## config.mk

```make
export PLATFORM = asap7
export DESIGN_NAME = par_array_mult
export DESIGN_NICKNAME = d
export VERILOG_FILES = /design/src/rtl/full_adder.sv /design/src/rtl/par_array_mult.sv
export SDC_FILE = /design/constraint.sdc
export NUM_CORES = 1
export LEC_CHECK = 0
export BUFFER_PORTS_ARGS = -buffer_cell BUFx2_ASAP7_75t_R
export CORE_MARGIN = 1.5
export CORE_UTILIZATION = 29
export CORNER = BC
export DETAILED_ROUTE_END_ITERATION = 16
export GPL_TIMING_DRIVEN = 0
export RECOVER_POWER = 100
export SLEW_MARGIN = 20
export SYNTH_ARGS = -nofsm -noshare
export SYNTH_HDL_FRONTEND = slang
export SYNTH_SLANG_ARGS = --single-unit
```

## constraint.sdc

```tcl
# times in ps, capacitances in fF
create_clock -name clk -period 865 [get_ports clk]
set_input_delay 173 -clock clk [delete_from_list [all_inputs] [get_ports clk]]
set_output_delay 173 -clock clk [all_outputs]
set_load 1 [all_outputs]
```

## src/rtl/full_adder.sv

```systemverilog
// One-bit full adder cell used at every position of the partial-product array.
// A half-adder position is this cell with cin tied low.
module full_adder (
    input  logic x,
    input  logic y,
    input  logic cin,
    output logic s,
    output logic cout
);

    assign s    = x ^ y ^ cin;
    assign cout = (x & y) | (cin & (x ^ y));

endmodule

```

## src/rtl/par_array_mult.sv

```systemverilog
// Two-stage unsigned N x N array multiplier: operand registers feed a ripple-per-row
// AND/full-adder array, whose 2N-bit result is registered into z one edge later.
module par_array_mult #(
    parameter int N = 8
) (
    input  logic             clk,
    input  logic             rst_n,
    input  logic             in_valid,
    input  logic [N-1:0]     a,
    input  logic [N-1:0]     b,
    output logic             out_valid,
    output logic [2*N-1:0]   z
);

    logic [N-1:0]   a_q, a_d;
    logic [N-1:0]   b_q, b_d;
    logic           v1_q, v2_q;
    logic [2*N-1:0] z_q, z_d;
    logic [2*N-1:0] prod;

    // Row i adds partial product (a_q & b_q[i]) to the upper N bits of row i-1.
    // Bit 0 of each row is final product bit i; row N-1 also yields the top N bits.
    for (genvar i = 0; i < N; i++) begin : g_row
        logic [N:0] acc;

        if (i == 0) begin : g_first
            assign acc = {1'b0, a_q & {N{b_q[0]}}};
        end else begin : g_add
            for (genvar j = 0; j < N; j++) begin : g_cell
                logic ci;
                logic co;
                logic s;

                if (j == 0) begin : g_half
                    assign ci = 1'b0;
                end else begin : g_full
                    assign ci = g_cell[j-1].co;
                end

                full_adder u_fa (
                    .x    (g_row[i-1].acc[j+1]),
                    .y    (a_q[j] & b_q[i]),
                    .cin  (ci),
                    .s    (s),
                    .cout (co)
                );

                assign acc[j] = s;
            end
            assign acc[N] = g_cell[N-1].co;
        end

        assign prod[i] = acc[0];
    end

    assign prod[2*N-1:N] = g_row[N-1].acc[N:1];

    // NOTE: every next-state value gets an explicit hold default so no latch is inferred.
    always_comb begin
        a_d = a_q;
        b_d = b_q;
        z_d = z_q;
        if (in_valid) begin
            a_d = a;
            b_d = b;
        end
        if (v1_q) begin
            z_d = prod;
        end
    end

    // NOTE: sequential state uses non-blocking assignments so all registers update together.
    always_ff @(posedge clk or negedge rst_n) begin
        if (!rst_n) begin
            a_q  <= '0;
            b_q  <= '0;
            v1_q <= 1'b0;
            v2_q <= 1'b0;
            z_q  <= '0;
        end else begin
            a_q  <= a_d;
            b_q  <= b_d;
            v1_q <= in_valid;
            v2_q <= v1_q;
            z_q  <= z_d;
        end
    end

    assign out_valid = v2_q;
    assign z         = z_q;

endmodule

```

==> results of run 1 <==
==> how the worst max path moves through the flow <==
stage | from | to | slack (ps) | depth (start not counted)
after floorplan | b_q[1] | z[14] | 18 | 36
after global placement | b_q[1] | z[14] | -15 | 36
after detailed placement | b_q[1] | z[14] | -24 | 36
after CTS | b_q[1] | z[14] | 1 | 41
after global routing | b_q[1] | z[14] | -9 | 39
final | b_q[1] | z[14] | 37 | 39
==> cells by family after synthesis <==
logic type | after synthesis | share of synthesized area [%]
AOI/OAI and AO/OA | 40 | 9.11
xor gates and xnor gates | 5 | 1.98
adders and majority gates | 48 | 22.6
buffers and inverters | 124 | 15.3
DFF | 34 | 30.2
other | 1 | 0.102
and+or+nand+nor | 101 | 20.8
==> area by class of cell <==
cell class	instances	area, um2
repair buffers	50	3.86
well taps	88	2.57
tie cells	34	1.49
plain buffers	22	2.03
clock inverters	1	0.0729
flip-flops and latches	34	12.9
multi-input cells	194	23.3
inverters	102	4.52
fillers	728	92.0
clock buffers	7	0.977
==> repair_timing <==
item	in CTS	in global routing
endpoints found under the setup margin	2	3
pin swaps	4	29
setup buffers	3	12
resized for setup	0	3
==> sequential cells by signal, summed over array words and instances (netlist names) <==
signal / count
a_q: 8
b_q: 8
out_valid: 1
v1_q: 1
z: 16
==> power groups by stage <==
stage	logic (uW)	registers (uW)	clock network [uW]
CTS	272	76.8	52.6
global placement	264	78.1	0
detailed placement	266	78.3	0
finish	282	76.7	51.5
floorplan	237	77.8	0
global route	299	77.2	54.7
==> Yosys cell counts, drive strengths merged <==
| library cell | instances |
|---|---|
| INV | 102 |
| NOR2 | 66 |
| FA | 46 |
| DFFASRHQN | 34 |
| AO21 | 22 |
| BUF | 22 |
| NAND2 | 10 |
| OA21 | 10 |
| OR3 | 9 |
| OAI21 | 8 |
| AND3 | 7 |
| OR2 | 6 |
| XNOR2 | 5 |
| AND2 | 3 |
| MAJ | 2 |
| TIEHI | 1 |
==> per-layer routing <==
| metal | wire length (um) | GRT usage (%) | part of all wire (%) |
|---|---|---|---|
| M7 | 0 | 0 | 0 |
| M6 | 0 | 0 | 0 |
| M5 | 25 | 1.20 | 3.7 |
| M4 | 49 | 1.78 | 7.3 |
| M3 | 322 | 7.65 | 48 |
| M2 | 271 | 8.73 | 41 |
==> metrics by stage <==
step	worst slack, ps	util (%)
2_1_floorplan	18.2	-
3_3_place_gp	-15.0	34.3
3_5_place_dp	-24.0	34.3
4_1_cts	1.23	35.2
5_1_grt	-8.85	36.0
6_report	36.6	36.0
==> results.cfg, run 1 <==
[floorplanning]
die_y_um = 15.1
die_area_um2 = 229
io_pins = 36
die_w_um = 15.1
core_um2 = 144
initial_utilization_pct = 29.7
num_rows = 44

[clocking]
clock_latency_ps = 42
holdBufCountCts = 0
cts.sinks = 34
root_buffer = BUFx4
cts_made_buffers = 5
clockBufferDepth = 2
cts_tree = done
clk_pin_slew_ps = 17
h-tree-depth = 2

[layout]
fin_area_um2 = 51.7
layout_commonest_cell = INVx1
syn2layout_area_growth_pct = 20.9
drive_gt1_share_pct = 24.5
fin_cells = 532
nNetsFinal = 508
diodes = 0
layout_common_cells = 99 x INVx1, 66 x NOR2x1, 46 x FAx1

[global_routing]
grt-ovfl-total = 0
grt_pass1_vias = 2759
grt_pass1_wl_mm = 1.21
track_usage_pct = 3.96
grt_max_degree = 35

[job]
cap_violations = 0

[run_status]
status = finished, final reports clean

[yosys]
ys_seq_area_share_pct = 30.2
netlist_instances = 353
yosysTopAreaCell = DFFASRHQNx1
yosysTopAreaCellShare_pct = 30.2
syn_area_um2 = 42.7
ys_ff_latch = 34
avgSynthCellArea_um2 = 0.121
yosysWarnings = 1
netlist_top_cells_area = DFFASRHQNx1 30%, FAx1 22%, NOR2x1 14%, INVx1 10%, AO21x1 4.3%
ys_types = 24

[worst_setup_path]
reg2reg_from = b_q[1]
crit_family = adder cells
start_kind = flip-flop
r2r-end = z[14]
r2r_slack_ps = 37
crit_type = flip-flop to flip-flop
path_max_fanout = 3
crit_required_ps = 894
max_stage_delay_ps = 51
crit_slowest_cell = DFFASRHQNx1
worstSetupEndpointType = flip-flop
rr_worst_depth = 39
cp_num_buf_inv = 16
arrival_ps = 858
crit_top_cell = FAx1

[power_and_ir_drop]
sw_frac_of_total_pct = 43.6
p_int_uw = 231
p_sw_uw = 179
power_density_nw_per_um2 = 7930
clkPwrFrac_pct = 12.6
seq_power_share_pct = 18.7
comb_power_share_pct = 68.7
vdd_drop_max_v = 0.00157
power.leakage_uw = 0.0279
power_uw = 410

[timing]
drv_slew = 0
setup_viol = 0
timing.hold.ws_ps = 39.4
hold_viol = 0
period_share_pct = 95.8
fmax_mhz = 1210
slew_headroom_pct = 65.4
finalCriticalPeriod_ps = 828
worstMarginPinSlew_ps = 111
skew_ps = 2.56
tns_ps = 0

[route]
ant_nets = 0
post_drt_wl_per_cell_um = 1.26
wl_um = 668
dr_total_vias = 2697
viasPerCell = 5.07
drt_iter0_drc = 59
dr.pass1.iters = 3
drc = 0

[worst_hold_path]
worstHoldStart = z[0]
worstHoldPathCells = 1
worstHoldEndpoint = z[0]
holdCritPathClass = flip-flop to flip-flop

[placed_design]
gp_congestion = 0.515
postPlaceCellArea_um2 = 49.3
post-place-cells = 509
dp_hpwl_um = 572
io_buffers = 35
Power figures use the tool's default switching activity.
==> inputs of run 2 (changes only) <==
clock period = 800 ps   (was 865 ps; I/O delays follow)
==> results.cfg, run 2 (same netlist as run 1, synthesis figures left out) <==
[run_status]
status = finished with violations
violations = setup timing

[placed_design]
dp_hpwl_um = 582
gp_congestion = 0.515
dp_slack_ps = -88.1
io_buffers = 35
post-place-cells = 509

[worst_setup_path]
rr_worst_depth = 37
r2r_slack_ps = -8
max_stage_delay_ps = 48
r2r-end = z[14]
path_max_fanout = 3
arrival_ps = 837
start_kind = flip-flop
reg2reg_from = b_q[1]
worstSetupEndpointType = flip-flop
crit_type = flip-flop to flip-flop
crit_slowest_cell = DFFASRHQNx1
crit_top_cell = FAx1
crit_required_ps = 829

[route]
drc = 0
drt_iter0_drc = 89
dr.pass1.iters = 2
wl_um = 706
ant_nets = 0
viasPerCell = 5.09
post_drt_wl_per_cell_um = 1.30
dr_total_vias = 2752

[global_routing]
grt-ovfl-total = 0
grt_max_degree = 35
track_usage_pct = 4.02
grt_pass1_vias = 2763
grt_pass1_wl_mm = 1.23

[floorplanning]
die_y_um = 15.1
num_rows = 44
core_um2 = 144
die_area_um2 = 229
initial_utilization_pct = 29.7
die_w_um = 15.1
io_pins = 36

[layout]
fin_util_pct = 36.4
diodes = 0
syn2layout_area_growth_pct = 22.4
nNetsFinal = 517
drive_gt1_share_pct = 26.0
layout_common_cells = 99 x INVx1, 66 x NOR2x1, 48 x BUFx2
largest_reg_flops = 16
fin_cells = 541
layout_commonest_cell = INVx1

[timing]
drv_slew = 0
slew_headroom_pct = 64.8
worstMarginPinSlew_ps = 113
hold_viol = 0
period_share_pct = 101
skew_ps = 2.20
timing.hold.ws_ps = 39.2
setup_viol = 1
rsz0062_at_grt = yes
fmax_mhz = 1240
finalCriticalPeriod_ps = 808
setup_slack_ps = -7.75

[clocking]
cts_made_buffers = 5
clk_pin_slew_ps = 17
cts_tree = done
clockBufferDepth = 2
cts.sinks = 34
h-tree-depth = 2
root_buffer = BUFx4
clock_latency_ps = 42

[job]
cap_violations = 0

[power_and_ir_drop]
vdd_drop_max_v = 0.00170
power_density_nw_per_um2 = 8450
power.leakage_uw = 0.0284

[worst_hold_path]
worstHoldStart = z[0]
worstHoldPathCells = 1
worstHoldEndpoint = z[0]
holdCritPathClass = flip-flop to flip-flop
-- run 2: critical path: cells and delay by family, from the launching register on --
family,cells,cell delay [ps]
flip-flops,1,48
adder cells (fa/ha/maj),16,406
AO/OA/AOI/OAI,1,17
AND/OR/NAND/NOR,6,146
buffers and inverters,14,175
-- run 2: through the flow --
stage	cell area [um2]	TNS (ps)	total power [uW]
detailed placement	49.3	-243	374
floorplan	44.2	-65.2	342
global placement	49.3	-194	372
CTS	51.6	-21.3	442
finish	52.3	-7.75	442
global route	52.3	-102	464
-- run 2: per-layer routing --
layer | vias to the layer above | global-route usage, % | wire [um]
M5 | 0 | 1.39 | 30
M6 | 0 | 0 | 0
M2 | 1571 | 8.82 | 279
M4 | 22 | 1.48 | 46
M7 | - | 0 | 0
M3 | 99 | 7.90 | 349
M1 | 1060 | - | -
-- run 2: report_power, final --
group | switching (uW) | internal [uW]
Clock | 22.3 | 30.5
Sequential | 4.70 | 78.0
Combinational | 166 | 141
-- run 2: final cells by class --
| type | count | area [um2] |
|---|---|---|
| Buffer | 20 | 1.84 |
| Fill cell | 738 | 91.4 |
| Inverter | 102 | 4.52 |
| Multi-Input combinational cell | 194 | 23.3 |
| Timing Repair Buffer | 61 | 4.77 |
| Tie cell | 34 | 1.49 |
| Clock buffer | 8 | 0.991 |
| Tap cell | 88 | 2.57 |
| Sequential cell | 34 | 12.9 |
-- run 2: worst max path at each step --
stage                      start    end  slack (ps)
after floorplan           b_q[1]  z[14]         -38
after global placement    b_q[1]  z[14]         -75
after detailed placement  b_q[1]  z[14]         -88
after CTS                 b_q[1]  z[14]         -21
after global routing      b_q[1]  z[14]         -52
final                     b_q[1]  z[14]          -8
-- run 2: what timing repair did --
item,4_1_cts,5_1_grt
pin swaps,38,38
hold buffers,0,0
setup buffers,14,12
setup endpoints to repair,5,4
resized for setup,2,3
==> inputs of run 3 (changes only) <==
BUFFER_PORTS_ARGS = -buffer_cell BUFx4_ASAP7_75t_R   (was -buffer_cell BUFx2_ASAP7_75t_R)
==> results.cfg, run 3 (same netlist as run 1, synthesis figures left out) <==
[power_and_ir_drop]
power_density_nw_per_um2 = 8300
power_uw = 441
vdd_drop_max_v = 0.00177
power.leakage_uw = 0.0292

[timing]
drv_slew = 0
hold_viol = 0
fmax_mhz = 1240
tns_ps = -5.61
skew_ps = 2.01
rsz0062_at_grt = yes
setup_viol = 1
worstMarginPinSlew_ps = 111
finalCriticalPeriod_ps = 806
timing.hold.ws_ps = 39.0
period_share_pct = 101
slew_headroom_pct = 65.2
setup_slack_ps = -5.61

[floorplanning]
core_um2 = 144
die_w_um = 15.1
initial_utilization_pct = 29.7
die_y_um = 15.1
die_area_um2 = 229
num_rows = 44
io_pins = 36

[worst_setup_path]
r2r_slack_ps = -6
start_kind = flip-flop
arrival_ps = 834
worstSetupEndpointType = flip-flop
max_stage_delay_ps = 47
crit_type = flip-flop to flip-flop
path_max_fanout = 3
reg2reg_from = b_q[1]
r2r-end = z[14]
rr_worst_depth = 39
crit_required_ps = 829
crit_slowest_cell = DFFASRHQNx1
crit_top_cell = FAx1

[placed_design]
dp_slack_ps = -86.6
dp_hpwl_um = 576
gp_congestion = 0.515
io_buffers = 35

[route]
viasPerCell = 5.08
dr_total_vias = 2743
post_drt_wl_per_cell_um = 1.26
dr.pass1.iters = 2
drc = 0
ant_nets = 0
drt_iter0_drc = 77
wl_um = 683

[global_routing]
grt-ovfl-total = 0
use_m4_pct = 1.48
grtUsagem3_pct = 7.78
m2_usage_pct = 8.71
grt_max_degree = 35
grt_pass1_vias = 2771
grt_pass1_wl_mm = 1.21
grt_most_used_layer = M2
track_usage_pct = 3.95

[clocking]
holdBufCountCts = 0
clockBufferDepth = 2
h-tree-depth = 2
cts_made_buffers = 5
cts_tree = done
clock_latency_ps = 41
clk_pin_slew_ps = 16
root_buffer = BUFx4
cts.sinks = 34

[run_status]
violations = setup timing
status = finished with violations

[layout]
syn2layout_area_growth_pct = 24.1
layout_common_cells = 99 x INVx1, 66 x NOR2x1, 46 x FAx1
nNetsFinal = 516
drive_gt1_share_pct = 25.9
largest_reg_flops = 16
layout_commonest_cell = INVx1
diodes = 0

[job]
cap_violations = 0

[worst_hold_path]
worstHoldEndpoint = z[0]
worstHoldPathCells = 1
worstHoldStart = z[0]
holdCritPathClass = flip-flop to flip-flop
## run 3: cell count changes in the layout (fill, tap and decap cells not counted), sizes merged
| cell | before | now |
|---|---|---|
| BUF | 89 | 87 |
| INV | 102 | 103 |
## run 3: final cells by class
cell class | count | area [um2]
fillers | 730 | 90.6
multi-input cells | 194 | 23.3
flip-flops and latches | 34 | 12.9
repair buffers | 60 | 5.72
inverters | 102 | 4.52
well taps | 88 | 2.57
plain buffers | 20 | 1.88
tie cells | 34 | 1.49
clock buffers | 7 | 0.656
clock inverters | 1 | 0.0729
## run 3: what timing repair did
action	CTS	global route
hold endpoints to repair	0	0
endpoints found under the setup margin	5	3
gates resized for setup	3	3
gates cloned	0	0
pin swaps	35	40
setup buffers	13	12
## run 3: through the flow
| stage | instance area [um2] | std cells | utilization [%] |
|---|---|---|---|
| 2_1_floorplan | 44.2 | 386 | - |
| 3_3_place_gp | 50.4 | 509 | 35.0 |
| 3_5_place_dp | 50.4 | 509 | 35.0 |
| 4_1_cts | 52.3 | 530 | 36.4 |
| 5_1_grt | 53.1 | 540 | 36.9 |
| 6_report | 53.1 | 540 | 36.9 |
## run 3: worst max path at each step
stage,slack (ps),to,start,cells after the start
after global routing,-47,z[14],b_q[1],40
final,-6,z[14],b_q[1],39
after detailed placement,-87,z[14],b_q[1],36
after global placement,-76,z[14],b_q[1],36
after CTS,-16,z[14],b_q[1],38
after floorplan,-38,z[14],b_q[1],36
## run 3: critical path, delay by kind of cell, from the launching register on
kind / cells / cell delay, ps
AOI/OAI and AO/OA: 1 / 17
DFF: 1 / 47
adders and majority gates: 17 / 407
and+or+nand+nor: 5 / 111
buffers and inverters: 16 / 207
## run 3: power by group
part | internal (uW) | leakage [uW] | switching [uW] | total, uW
Clock | 18.8 | 0.000516 | 22.1 | 40.9
Sequential | 78.0 | 0.00398 | 4.78 | 82.7
Combinational | 151 | 0.0247 | 166 | 317
Total | 248 | 0.0292 | 193 | 441
## run 3: layer usage
metal / wire [um] / share of wire (%)
M2: 265 / 39
M3: 335 / 49
M4: 57 / 8.3
M5: 25 / 3.7
M6: 0 / 0
M7: 0 / 0
